`config.mk`:
```
export PLATFORM = asap7
export DESIGN_NAME = uart_fifo_rx
export DESIGN_NICKNAME = d
export VERILOG_FILES = /design/src/rtl/uart_rx_pkg.sv /design/src/rtl/uart_rx_timeout.sv /design/src/rtl/uart_fifo_rx.sv
export SDC_FILE = /design/constraint.sdc
export NUM_CORES = 1
export LEC_CHECK = 0
export ABC_AREA = 1
export BUFFER_PORTS_ARGS = -buffer_cell BUFx3_ASAP7_75t_R
export CORE_AREA = 1.2 1.2 12.2 12.4
export CORNER = BC
export DETAILED_ROUTE_END_ITERATION = 7
export DIE_AREA = 0 0 13.4 13.6
export GPL_TIMING_DRIVEN = 0
export PLACE_DENSITY = 0.79
export SYNTH_ARGS = -nofsm -noshare
export SYNTH_HDL_FRONTEND = slang
export SYNTH_SLANG_ARGS = --single-unit
```
`constraint.sdc`:
```
# times in ps, capacitances in fF
create_clock -name clk_i -period 261 [get_ports clk_i]
set_input_delay 13.05 -clock clk_i [delete_from_list [all_inputs] [get_ports clk_i]]
set_output_delay 13.05 -clock clk_i [all_outputs]
set_load 3 [all_outputs]
```
`src/rtl/uart_rx_pkg.sv`:
```
// Shared types and default sizes for the UART receive FIFO slice.
package uart_rx_pkg;

  localparam int unsigned DEF_DEPTH  = 8;
  localparam int unsigned DEF_DATA_W = 8;
  localparam int unsigned DEF_TOUT_W = 16;

  // One stored receive byte with its frame/parity error flag
  typedef struct packed {
    logic                  err;
    logic [DEF_DATA_W-1:0] data;
  } rx_entry_t;

  // Receive-timeout counter states
  typedef enum logic [1:0] {
    IDLE  = 2'd0,
    COUNT = 2'd1,
    FIRED = 2'd2
  } tout_state_e;

endpackage : uart_rx_pkg

```
`src/rtl/uart_rx_timeout.sv`:
```
// Receive-timeout counter: flags a non-empty FIFO that has seen no push or pop
// for tout_val_i cycles. Built only when UART_RX_TIMEOUT_EN is defined.
module uart_rx_timeout
  import uart_rx_pkg::*;
#(
  parameter int unsigned TOUT_W = DEF_TOUT_W
) (
  input  logic              clk_i,
  input  logic              rst_ni,
  input  logic [TOUT_W-1:0] tout_val_i,
  input  logic              push_acc_i,
  input  logic              pop_acc_i,
  input  logic              empty_next_i,
  input  logic              fifo_clr_i,
  output logic              intr_timeout
);

  tout_state_e       state;
  logic [TOUT_W-1:0] cnt;

  // Timeout FSM, counter and registered interrupt. The empty check uses the
  // post-edge occupancy so the count starts on the edge that stores the byte.
  always_ff @(posedge clk_i or negedge rst_ni) begin
    if (!rst_ni) begin
      state        <= IDLE;
      cnt          <= '0;
      intr_timeout <= 1'b0;
    end else if (fifo_clr_i || empty_next_i || (tout_val_i == '0)) begin
      state        <= IDLE;
      cnt          <= '0;
      intr_timeout <= 1'b0;
    end else begin
      unique case (state)
        IDLE: begin
          state        <= COUNT;
          cnt          <= '0;
          intr_timeout <= 1'b0;
        end
        COUNT: begin
          if (push_acc_i || pop_acc_i) begin
            cnt <= '0;
          end else if (cnt >= (tout_val_i - TOUT_W'(1))) begin
            state        <= FIRED;
            intr_timeout <= 1'b1;
          end else begin
            cnt <= cnt + TOUT_W'(1);
          end
        end
        FIRED: begin
          if (push_acc_i || pop_acc_i) begin
            state        <= COUNT;
            cnt          <= '0;
            intr_timeout <= 1'b0;
          end
        end
        default: begin
          state        <= IDLE;
          cnt          <= '0;
          intr_timeout <= 1'b0;
        end
      endcase
    end
  end

endmodule : uart_rx_timeout

```
`src/rtl/uart_fifo_rx.sv`:
```
// UART receive FIFO: buffers received bytes with per-byte error flags, exposes
// occupancy/full/empty/threshold flags and a sticky overrun flag.
// Optional receive timeout (tout_val_i, intr_timeout, TOUT_W) is built when
// the macro UART_RX_TIMEOUT_EN is defined.
module uart_fifo_rx
  import uart_rx_pkg::*;
#(
  parameter int unsigned DEPTH  = DEF_DEPTH,
  parameter int unsigned DATA_W = DEF_DATA_W
`ifdef UART_RX_TIMEOUT_EN
  ,
  parameter int unsigned TOUT_W = DEF_TOUT_W
`endif
) (
  input  logic                     clk_i,
  input  logic                     rst_ni,
  input  logic [DATA_W-1:0]        rx_data_i,
  input  logic                     rx_valid_i,
  input  logic                     rx_err_i,
  input  logic                     rd_en,
  input  logic                     fifo_clr_i,
  input  logic                     ovr_clr_i,
  input  logic [2:0]               intr_blevel,
  output logic [DATA_W-1:0]        data_o,
  output logic                     data_err_o,
  output logic                     rd_valid_o,
  output logic [$clog2(DEPTH):0]   level_o,
  output logic                     intr_full,
  output logic                     intr_empty,
  output logic                     intr_level,
  output logic                     intr_overrun
`ifdef UART_RX_TIMEOUT_EN
  ,
  input  logic [TOUT_W-1:0]        tout_val_i,
  output logic                     intr_timeout
`endif
);

  localparam int unsigned AW = $clog2(DEPTH);
  localparam int unsigned PW = AW + 1;

  logic [PW-1:0] wr_ptr;
  logic [PW-1:0] rd_ptr;
  logic [PW-1:0] wr_ptr_n;
  logic [PW-1:0] rd_ptr_n;
  logic [DATA_W:0] mem [DEPTH];

  logic full_c;
  logic empty_c;
  logic push_acc;
  logic pop_acc;
  logic ovr_set;

  // Accept/drop decisions and next pointer values; a flush discards both sides
  always_comb begin
    empty_c  = (wr_ptr == rd_ptr);
    full_c   = ((wr_ptr ^ rd_ptr) == {1'b1, {AW{1'b0}}});
    pop_acc  = rd_en && !empty_c && !fifo_clr_i;
    push_acc = rx_valid_i && !fifo_clr_i && (!full_c || pop_acc);
    ovr_set  = rx_valid_i && !fifo_clr_i && full_c && !pop_acc;
    wr_ptr_n = wr_ptr + PW'(push_acc);
    rd_ptr_n = rd_ptr + PW'(pop_acc);
    if (fifo_clr_i) begin
      wr_ptr_n = '0;
      rd_ptr_n = '0;
    end
  end

  // Status flags derived directly from the pointers
  always_comb begin
    level_o    = wr_ptr - rd_ptr;
    intr_full  = full_c;
    intr_empty = empty_c;
    intr_level = (intr_blevel != 3'd0) && (32'(level_o) >= 32'(intr_blevel));
  end

  // Read and write pointers with wrap bit
  always_ff @(posedge clk_i or negedge rst_ni) begin
    if (!rst_ni) begin
      wr_ptr <= '0;
      rd_ptr <= '0;
    end else begin
      wr_ptr <= wr_ptr_n;
      rd_ptr <= rd_ptr_n;
    end
  end

  // Entry storage; contents need no reset
  always_ff @(posedge clk_i) begin
    if (push_acc) begin
      mem[wr_ptr[AW-1:0]] <= {rx_err_i, rx_data_i};
    end
  end

  // Registered head byte and one-cycle read-valid pulse
  always_ff @(posedge clk_i or negedge rst_ni) begin
    if (!rst_ni) begin
      data_o     <= '0;
      data_err_o <= 1'b0;
      rd_valid_o <= 1'b0;
    end else begin
      rd_valid_o <= pop_acc;
      if (pop_acc) begin
        {data_err_o, data_o} <= mem[rd_ptr[AW-1:0]];
      end
    end
  end

  // Sticky overrun; a new drop wins over a same-cycle clear
  always_ff @(posedge clk_i or negedge rst_ni) begin
    if (!rst_ni) begin
      intr_overrun <= 1'b0;
    end else if (ovr_set) begin
      intr_overrun <= 1'b1;
    end else if (ovr_clr_i) begin
      intr_overrun <= 1'b0;
    end
  end

`ifdef UART_RX_TIMEOUT_EN
  logic empty_next;

  // Occupancy after the current edge, used to start and stop the timeout
  always_comb begin
    empty_next = (wr_ptr_n == rd_ptr_n);
  end

  uart_rx_timeout #(
    .TOUT_W (TOUT_W)
  ) u_timeout (
    .clk_i        (clk_i),
    .rst_ni       (rst_ni),
    .tout_val_i   (tout_val_i),
    .push_acc_i   (push_acc),
    .pop_acc_i    (pop_acc),
    .empty_next_i (empty_next),
    .fifo_clr_i   (fifo_clr_i),
    .intr_timeout (intr_timeout)
  );
`endif

endmodule : uart_fifo_rx

```
`asap7_excerpts/config.mk`:
```
# From asap7/config.mk (excerpt)
# A value set with ?= is a default, which the design's own settings replace.
export DONT_USE_CELLS          = *x1p*_ASAP7* *xp*_ASAP7*
export DONT_USE_CELLS          += SDF* ICG*
export PLACE_DENSITY ?= 0.60
export MIN_ROUTING_LAYER       ?= M2
export MIN_CLK_ROUTING_LAYER   ?= M4
export MAX_ROUTING_LAYER       ?= M7
```
`asap7_excerpts/tech.lef`:
```
# From asap7/lef/asap7_tech_1x_201209.lef (excerpt)
LAYER M1
  TYPE ROUTING ;
  DIRECTION VERTICAL ;
  PITCH 0.036 ;
  WIDTH 0.018 ;
END M1
LAYER M2
  TYPE ROUTING ;
  DIRECTION HORIZONTAL ;
  WIDTH 0.018 ;
  PITCH 0.045 0.036 ;
END M2
LAYER M3
  TYPE ROUTING ;
  DIRECTION VERTICAL ;
  PITCH 0.036 ;
  WIDTH 0.018 ;
END M3
LAYER M4
  TYPE ROUTING ;
  DIRECTION HORIZONTAL ;
  PITCH 0.048 ;
  WIDTH 0.024 ;
END M4
LAYER M5
  TYPE ROUTING ;
  DIRECTION VERTICAL ;
  PITCH 0.048 ;
  WIDTH 0.024 ;
END M5
LAYER M6
  TYPE ROUTING ;
  DIRECTION HORIZONTAL ;
  PITCH 0.064 ;
  WIDTH 0.032 ;
END M6
LAYER M7
  TYPE ROUTING ;
  DIRECTION VERTICAL ;
  PITCH 0.064 ;
  WIDTH 0.032 ;
  TYPE ROUTING ;
  DIRECTION VERTICAL ;
END M7
# From asap7/lef/asap7sc7p5t_28_R_1x_220121a.lef (excerpt)
SITE asap7sc7p5t
  CLASS CORE ;
  SIZE 0.054 BY 0.270 ;
END asap7sc7p5t
```
`asap7_excerpts/setRC.tcl`:
```
# From asap7/setRC.tcl (excerpt)
# kohm/um and fF/um, for estimates until the routed wires are extracted.
set_layer_rc -layer M2 -resistance 4.62311E-02 -capacitance 1.84542E-01
set_layer_rc -layer M3 -resistance 3.63251E-02 -capacitance 1.53955E-01
set_layer_rc -layer M4 -resistance 2.03083E-02 -capacitance 1.89434E-01
set_layer_rc -layer M5 -resistance 1.93005E-02 -capacitance 1.71593E-01
set_layer_rc -layer M6 -resistance 1.18619E-02 -capacitance 1.76146E-01
set_layer_rc -layer M7 -resistance 1.25311E-02 -capacitance 1.47030E-01
set_wire_rc -signal -resistance 3.23151E-02 -capacitance 1.73323E-01
set_wire_rc -clock -resistance 5.13971E-02 -capacitance 1.44549E-01
```
`asap7_excerpts/cells.lib`:
```
/* Excerpt of the cell library that the flow read, with its values unchanged. It holds, for a
   selection of cell families, the type with the most total area after synthesis. Some cells of the
   worst setup path after synthesis are included. Some of that path's arcs have their delay table,
   with only the index points near the path's slews and loads. Where several tables fit an arc's
   edges, the slowest sets its delay; tables that set no delay on this path are left out. The other
   tables are samples, cut to their first index points. All files have the units and conditions of
   the first. Other cells, attributes and tables are omitted. */
/* asap7/lib/NLDM/asap7sc7p5t_AO_RVT_FF_nldm_211120.lib.gz */
library (asap7sc7p5t_AO_RVT_FF_nldm_211120) {
  delay_model : table_lookup;
  capacitive_load_unit (1,ff);
  leakage_power_unit : "1pW";
  time_unit : "1ps";
  voltage_unit : "1V";
  nom_temperature : 0;
  nom_voltage : 0.77;
  operating_conditions (PVT_0P77V_0C) {
    process : 1;
    temperature : 0;
    voltage : 0.77;
  }
  lu_table_template (delay_template_7x7_x1) {
    variable_1 : input_net_transition;
    variable_2 : total_output_net_capacitance;
  }
  cell (AO21x1_ASAP7_75t_R) {
    area : 0.08748;
    leakage_power () {
      value : 82.0151;
    }
    pin (Y) {
      direction : output;
      function : "(A1 * A2) + (B)";
      timing () {
        related_pin : "A1";
        timing_sense : positive_unate;
        timing_type : combinational;
        cell_fall (delay_template_7x7_x1) {
          index_1 ("20, 40, 80");
          index_2 ("0.72, 1.44");
          values ( \
            "18.6259, 20.8265", \
            "22.8343, 25.0844", \
            "28.8652, 31.261" \
          );
        }
      }
    }
    pin (A1) {
      direction : input;
      capacitance : 0.620008;
      rise_capacitance : 0.620008;
      fall_capacitance : 0.611597;
    }
    pin (A2) {
      direction : input;
      capacitance : 0.634173;
      rise_capacitance : 0.634173;
      fall_capacitance : 0.634001;
    }
    pin (B) {
      direction : input;
      capacitance : 0.634463;
      rise_capacitance : 0.626818;
      fall_capacitance : 0.634463;
    }
  }
}
/* asap7/lib/NLDM/asap7sc7p5t_INVBUF_RVT_FF_nldm_220122.lib.gz */
library (asap7sc7p5t_INVBUF_RVT_FF_nldm_211120) {
  lu_table_template (delay_template_7x7_x1) {
    variable_1 : input_net_transition;
    variable_2 : total_output_net_capacitance;
  }
  cell (BUFx2_ASAP7_75t_R) {
    area : 0.0729;
    pin (Y) {
      direction : output;
      function : "A";
      timing () {
        related_pin : "A";
        timing_sense : positive_unate;
        timing_type : combinational;
        cell_rise (delay_template_7x7_x1) {
          index_1 ("10, 20, 40");
          index_2 ("2.88, 5.76, 11.52");
          values ( \
            "16.6819, 20.7855, 28.5441", \
            "19.4002, 23.4934, 31.2509", \
            "23.184, 27.2907, 35.1222" \
          );
        }
      }
    }
    pin (A) {
      direction : input;
      capacitance : 0.577042;
      rise_capacitance : 0.577042;
      fall_capacitance : 0.576706;
    }
  }
  cell (INVx1_ASAP7_75t_R) {
    area : 0.04374;
    leakage_power () {
      value : 32.6162;
    }
    pin (Y) {
      direction : output;
      function : "!A";
    }
    pin (A) {
      direction : input;
      capacitance : 0.683716;
      rise_capacitance : 0.683678;
      fall_capacitance : 0.683716;
    }
  }
}
/* asap7/lib/NLDM/asap7sc7p5t_OA_RVT_FF_nldm_211120.lib.gz */
library (asap7sc7p5t_OA_RVT_FF_nldm_211120) {
  lu_table_template (delay_template_7x7_x1) {
    variable_1 : input_net_transition;
    variable_2 : total_output_net_capacitance;
  }
  power_lut_template (power_template_7x7_x1) {
    variable_1 : input_transition_time;
    variable_2 : total_output_net_capacitance;
  }
  cell (OA21x2_ASAP7_75t_R) {
    area : 0.10206;
    pin (Y) {
      direction : output;
      function : "(A1 * B) + (A2 * B)";
      timing () {
        related_pin : "A2";
        timing_sense : positive_unate;
        timing_type : combinational;
        cell_fall (delay_template_7x7_x1) {
          index_1 ("5, 10");
          index_2 ("2.88, 5.76, 11.52");
          values ( \
            "19.3758, 23.4994, 30.7403", \
            "20.7219, 24.8418, 32.0861" \
          );
        }
      }
    }
    pin (A1) {
      direction : input;
      capacitance : 0.618357;
      rise_capacitance : 0.61012;
      fall_capacitance : 0.618357;
    }
    pin (A2) {
      direction : input;
      capacitance : 0.64849;
      rise_capacitance : 0.64849;
      fall_capacitance : 0.648421;
    }
    pin (B) {
      direction : input;
      capacitance : 0.636321;
      rise_capacitance : 0.636321;
      fall_capacitance : 0.629252;
    }
  }
  cell (OAI21x1_ASAP7_75t_R) {
    area : 0.11664;
    leakage_power () {
      value : 91.5746;
    }
    pin (Y) {
      direction : output;
      function : "(!A1 * !A2) + (!B)";
      internal_power () {
        related_pin : "B";
        when : "(!A1 * A2)";
        rise_power (power_template_7x7_x1) {
          index_1 ("5, 10, 20");
          index_2 ("0.72, 1.44, 2.88");
          values ( \
            "0.448331, 0.457, 0.469057", \
            "0.437945, 0.443176, 0.454229", \
            "0.438069, 0.442039, 0.446175" \
          );
        }
      }
    }
    pin (A1) {
      direction : input;
      capacitance : 1.23921;
      rise_capacitance : 1.23921;
      fall_capacitance : 1.22492;
    }
    pin (A2) {
      direction : input;
      capacitance : 1.07892;
      rise_capacitance : 1.07761;
      fall_capacitance : 1.07892;
    }
    pin (B) {
      direction : input;
      capacitance : 1.37889;
      rise_capacitance : 1.37827;
      fall_capacitance : 1.37889;
    }
  }
}
/* asap7/lib/NLDM/asap7sc7p5t_SIMPLE_RVT_FF_nldm_211120.lib.gz */
library (asap7sc7p5t_SIMPLE_RVT_FF_nldm_250407) {
  lu_table_template (delay_template_7x7) {
    variable_1 : input_net_transition;
    variable_2 : total_output_net_capacitance;
  }
  cell (FAx1_ASAP7_75t_R) {
    area : 0.20412;
    pin (CON) {
      direction : output;
      function : "(!A * !B) + (!A * !CI) + (!B * !CI)";
      timing () {
        related_pin : "CI";
        timing_sense : negative_unate;
        timing_type : combinational;
        when : "(!A * B)";
        cell_rise (delay_template_7x7) {
          index_1 ("5, 10, 20, 40");
          index_2 ("0.72, 1.44");
          values ( \
            "13.4748, 17.357", \
            "14.9002, 18.8075", \
            "17.9819, 21.8717", \
            "23.0376, 27.7676" \
          );
        }
      }
    }
    pin (SN) {
      direction : output;
      function : "(A * B * !CI) + (A * !B * CI) + (!A * B * CI) + (!A * !B * !CI)";
    }
    pin (A) {
      direction : input;
      capacitance : 2.04328;
      rise_capacitance : 2.04328;
      fall_capacitance : 2.0414;
    }
    pin (B) {
      direction : input;
      capacitance : 2.24198;
      rise_capacitance : 2.23871;
      fall_capacitance : 2.24198;
    }
    pin (CI) {
      direction : input;
      capacitance : 1.65129;
      rise_capacitance : 1.64904;
      fall_capacitance : 1.65129;
    }
  }
  cell (NAND2x1_ASAP7_75t_R) {
    area : 0.08748;
    pin (Y) {
      direction : output;
      function : "(!A) + (!B)";
      timing () {
        related_pin : "B";
        timing_sense : negative_unate;
        timing_type : combinational;
        cell_fall (delay_template_7x7) {
          index_1 ("10, 20, 40, 80");
          index_2 ("0.72, 1.44, 2.88");
          values ( \
            "6.2146, 8.04685, 11.0664", \
            "7.52647, 9.95867, 13.8238", \
            "9.01385, 12.2779, 17.3905", \
            "10.4924, 14.7092, 21.5665" \
          );
        }
      }
    }
    pin (A) {
      direction : input;
      capacitance : 1.07898;
      rise_capacitance : 1.07898;
      fall_capacitance : 1.04531;
    }
    pin (B) {
      direction : input;
      capacitance : 1.08055;
      rise_capacitance : 1.07894;
      fall_capacitance : 1.08055;
    }
  }
}
/* asap7/lib/NLDM/asap7sc7p5t_SEQ_RVT_FF_nldm_220123.lib */
library (asap7sc7p5t_SEQ_RVT_FF_nldm_220123) {
  lu_table_template (delay_template_7x7) {
    variable_1 : input_net_transition;
    variable_2 : total_output_net_capacitance;
  }
  power_lut_template (passive_power_template_7x1) {
    variable_1 : input_transition_time;
  }
  cell (DFFASRHQNx1_ASAP7_75t_R) {
    area : 0.37908;
    pin (QN) {
      direction : output;
      function : "IQN";
      timing () {
        related_pin : "CLK";
        timing_sense : non_unate;
        timing_type : rising_edge;
        cell_fall (delay_template_7x7) {
          index_1 ("5, 10");
          index_2 ("2.88, 5.76");
          values ( \
            "46.7566, 56.3899", \
            "48.2945, 57.9249" \
          );
        }
      }
    }
    pin (CLK) {
      direction : input;
      capacitance : 0.503152;
      rise_capacitance : 0.503152;
      fall_capacitance : 0.502958;
    }
    pin (D) {
      direction : input;
      capacitance : 0.623429;
      rise_capacitance : 0.623429;
      fall_capacitance : 0.620511;
    }
    pin (RESETN) {
      direction : input;
      capacitance : 0.802909;
      rise_capacitance : 0.802909;
      fall_capacitance : 0.800303;
    }
    pin (SETN) {
      direction : input;
      capacitance : 1.16446;
      rise_capacitance : 1.16211;
      fall_capacitance : 1.16446;
    }
    ff (IQN,IQNN) {
      clear : "!SETN";
      clocked_on : "CLK";
      next_state : "!D";
      preset : "!RESETN";
    }
  }
  cell (DFFHQNx1_ASAP7_75t_R) {
    area : 0.2916;
    leakage_power () {
      value : 150.698;
    }
    pin (QN) {
      direction : output;
      function : "IQN";
    }
    pin (CLK) {
      direction : input;
      capacitance : 0.52201;
      rise_capacitance : 0.517449;
      fall_capacitance : 0.52201;
      internal_power () {
        when : "(!D * !QN)";
        fall_power (passive_power_template_7x1) {
          index_1 ("5, 10");
          values ( \
            "0.729938, 0.724046" \
          );
        }
      }
    }
    pin (D) {
      direction : input;
      capacitance : 0.62135;
      rise_capacitance : 0.62135;
      fall_capacitance : 0.619256;
    }
    ff (IQN,IQNN) {
      clocked_on : "CLK";
      next_state : "!D";
    }
  }
}
```
---- Use of the excerpt's cells after synthesis ----
cells by type
  cell              count  area of all instances (um^2)
  DFFHQNx1          72     20.995
  OAI21x1           152    17.729
  DFFASRHQNx1       19     7.203
  AO21x1            80     6.998
  INVx1             108    4.724
  NAND2x1           23     2.012
  BUFx2             19     1.385
  FAx1              2      0.408
  OA21x2            1      0.102
  other types (21)  75     8.748
  all cells         551    70.305

---- Worst setup path after synthesis, arc by arc ----
No wires, ideal clock.
start of the path
  kind .................................... register -> output
  launch clock arrival .................... 0.0 ps
arcs
  cell         timing arc  transitions   input transition (ps)  load (fF)  cell delay (ps)  arrival at the output (ps)
  DFFASRHQNx1  CLK to QN   rise to fall  0.0                    3.94       48.8             48.8
  INVx1        A to Y      fall to rise  31.8                   1.73       14.9             63.7
  BUFx2        A to Y      rise to rise  18.3                   6.16       23.6             87.2
  BUFx2        A to Y      rise to rise  21.3                   7.22       25.7             112.9
  NAND2x1      B to Y      rise to fall  24.4                   1.65       11.1             124.0
  FAx1         CI to CON   fall to rise  14.5                   0.68       16.1             140.1
  INVx1        A to Y      rise to fall  31.1                   1.65       12.5             152.6
  FAx1         CI to SN    fall to rise  15.3                   1.10       32.8             185.4
  INVx1        A to Y      rise to fall  33.3                   3.61       19.3             204.7
  AO21x1       A1 to Y     fall to fall  24.6                   0.65       19.4             224.0
  OA21x2       A2 to Y     fall to fall  7.3                    3.00       20.2             244.2
at the end point
  arrival ................................. 244.2 ps
  data required time ...................... 248.0 ps
  setup slack ............................. 3.7 ps

==> results.toml <==
[worst_setup_path]
reg2reg_slack_ps = 10
cp.required_ps = 248
crit_arrival_ps = 252
timing.rr.end = "wr_ptr[1]$_DFF_PN0_"
crit_slowest_cell = "DFFASRHQNx1"
path_max_fanout = 3
worstSetupPathType = "reg -> out"
r2r-start = "rd_ptr[2]$_DFF_PN0_"
cpMostUsedCell = "FAx1"
start_kind = "flop"
r2r_cells = 10
endpoint_kind = "output pin"
crit_path_cell_trace = "INVx2 -> NAND2x2 -> FAx1 -> INVx1 -> FAx1 -> AO22x1 -> NOR2x1 -> OA21x2 -> BUFx6f"
max_stage_delay_ps = 52

[cells_and_area]
drive_above_1_share_pct = 20.3
syn_to_final_growth_pct = 14.8
layout_commonest_cell = "OAI21x1"
finalNetCount = 660
final_cell_mix = "152 x OAI21x1, 106 x INVx1, 80 x AO21x1"
final_core_util_pct = 68.5
diodes = 0
design_area_um2 = 80.7

[placement]
dp_hpwl_mm = 1.06
placed_area_um2 = 76.5
globalplace.congestion = 0.623
portBuffers = 35

[sta]
setup_viol = 1
fmax_ghz = 3.78
fin_tns_setup_ps = -3.88
min_period_ps = 265
holdWs_ps = 0.632
fin_skew_ps = 3.49
rsz0062_at_grt = "true"
setup_ws_ps = -3.88
worst_slew_pin_slew_ps = 87.9
report.final.slew_viol_count = 0
period_share_pct = 101
max-slew-margin-rel_pct = 72.5
hold_viol_final = 0

[drt]
wl_m3_um = 717
dr.pass1.iters = 4
vias_per_cell = 6.78
m4WireLength_um = 138
m2_length_um = 544
wl_per_cell_um = 1.96
routed_wl_mm = 1.42
drt_iter0_markers = 92
dr_total_vias = 4917
route.detailed.drc = 0
ant_nets = 0

[floorplan]
core_um2 = 118
start_util_pct = 59.7
io_pins = 36
rows = 40
die-area_um2 = 182
dieHeight_um = 13.6
die_x_um = 13.4

[grt]
grt_busiest_layer = "M2"
grt_use_m2_pct = 23.3
grt_pass1_vias = 4510
use_m3_pct = 20.6
grt_max_degree = 20
grt_usage_pct = 9.98
m4_usage_pct = 1.98
grt_pass1_wl_mm = 2.27
grt_overflow = 0

[power_and_ir_drop]
p_seq_share_pct = 47.3
p_sw_uw = 439
cellLeakagePower_nw = 47.3
p_sw_share_pct = 32.2
powerDensity_nw_per_um2 = 16900
p_comb_share_pct = 25.2
ir_drop_mv = 9.66
pwr-share-clk_pct = 27.5
p_int_uw = 924

[clock_network]
clock-root-buffer = "BUFx4"
clock_latency_ps = 50
clk_pin_slew_ps = 23
htreeDepth = 3
cts.sink_count = 91
cts_buffer_depth = 2
cts_tree = "done"
numCtsBuffers = 9

[synthesis]
ys_warn_count = 1
ys_seq_area_share_pct = 40.1
synth.cell_area_um2 = 70.3
avgSynthCellArea_um2 = 0.128
syn_inst = 551
ys_ff_latch = 91
synth_cell_types = 30

[outcome]
violations = "setup timing"
status = "finished with violations"

[min_path]
hold_class = "in -> async"

[job]
cap_violations = 0
-- worst max path at each step --
stage / start / end / slack, ps / depth (start not counted)
finish: rd_ptr[0]$_DFF_PN0_ / intr_level / -4 / 9
global placement: rd_ptr[0]$_DFF_PN0_ / intr_level / -21 / 11
CTS: rd_ptr[0]$_DFF_PN0_ / intr_level / -13 / 10
floorplan: rd_ptr[0]$_DFF_PN0_ / intr_level / 4 / 10
detailed placement: rd_ptr[0]$_DFF_PN0_ / intr_level / -22 / 11
global route: rd_ptr[0]$_DFF_PN0_ / intr_level / -16 / 9
-- cells by family after synthesis --
family / count (synthesis) / share of synthesized area, %
flops: 91 / 40.1
other cells: 1 / 0.0622
xor+xnor: 8 / 1.89
compound gates: 253 / 38.7
fa+ha+maj: 2 / 0.581
simple gates: 57 / 8.23
buf+inv: 139 / 10.4
-- sequential cells by signal (all words and copies together), names as in the netlist --
name,count
mem,72
data_o,8
rd_ptr,4
wr_ptr,4
data_err_o,1
intr_overrun,1
rd_valid_o,1
-- critical path, delay by kind of cell, from the launching register on --
kind,cells,cell delay [ps]
flip-flops,1,52
buffers and inverters,3,41
AND/OR/NAND/NOR,2,16
AO/OA/AOI/OAI,2,41
adder cells (fa/ha/maj),2,51
-- cells in the mapped netlist --
master	number	area, µm²
NOR2x2	2	0.292
FAx1	2	0.408
TIEHIx1	1	0.0437
INVx1	108	4.72
OA21x2	1	0.102
INVx2	1	0.0583
OR3x1	1	0.0875
XOR2x2	5	0.802
NOR3x1	1	0.160
OR2x2	1	0.0875
AO21x1	80	7.00
OAI22x1	1	0.146
AO22x1	1	0.131
NAND2x2	8	1.17
OAI21x1	152	17.7
DFFHQNx1	72	21.0
AND3x1	3	0.262
BUFx6f	2	0.292
OA211x2	1	0.117
BUFx4f	3	0.350
BUFx2	19	1.39
XNOR2x1	3	0.525
NAND3x1	2	0.321
BUFx3	5	0.437
INVx4	1	0.0875
NOR2x1	13	1.14
AND2x2	3	0.262
NAND2x1	23	2.01
DFFASRHQNx1	19	7.20
AOI21x1	17	1.98
-- power by group through the flow --
stage	logic (mW)	clock network (mW)	registers, mW
2_1_floorplan	0.259	0	0.660
3_3_place_gp	0.330	0	0.663
3_5_place_dp	0.335	0	0.665
4_1_cts	0.344	0.375	0.645
5_1_grt	0.362	0.390	0.649
6_report	0.344	0.374	0.645
-- area by class of cell --
type	instances	area, µm²
inverter	110	4.90
clock buffer	11	1.59
multi-input combinational	320	34.8
sequential	91	28.2
timing repair buffer	62	5.23
tap	80	2.33
buffer	27	2.38
clock inverter	5	0.496
fill	629	37.1
tie	19	0.831
-- metal layers --
layer | vias up | share of wire, %
M6 | 0 | 0
M2 | 2719 | 38
M5 | 0 | 1.4
M7 | - | 0
M4 | 21 | 9.7
M3 | 247 | 50
M1 | 1930 | -
-- metrics by stage --
step,std cells,setup slack [ps],power [mW]
2_1_floorplan,569,3.75,0.919
3_3_place_gp,684,-21.4,0.993
3_5_place_dp,684,-22.3,1.00
4_1_cts,718,-13.2,1.36
5_1_grt,725,-15.7,1.40
6_report,725,-3.88,1.36
-- what timing repair did --
action                                  4_1_cts  5_1_grt
endpoints found under the setup margin        4        1
hold buffers                                 16        1
setup buffers                                 3        7
gates cloned                                  0        0
gates resized for setup                       7        3
hold endpoints to repair                     51        1
pin swaps                                     5        2
Note: power is estimated with default switching activity, not from simulation.
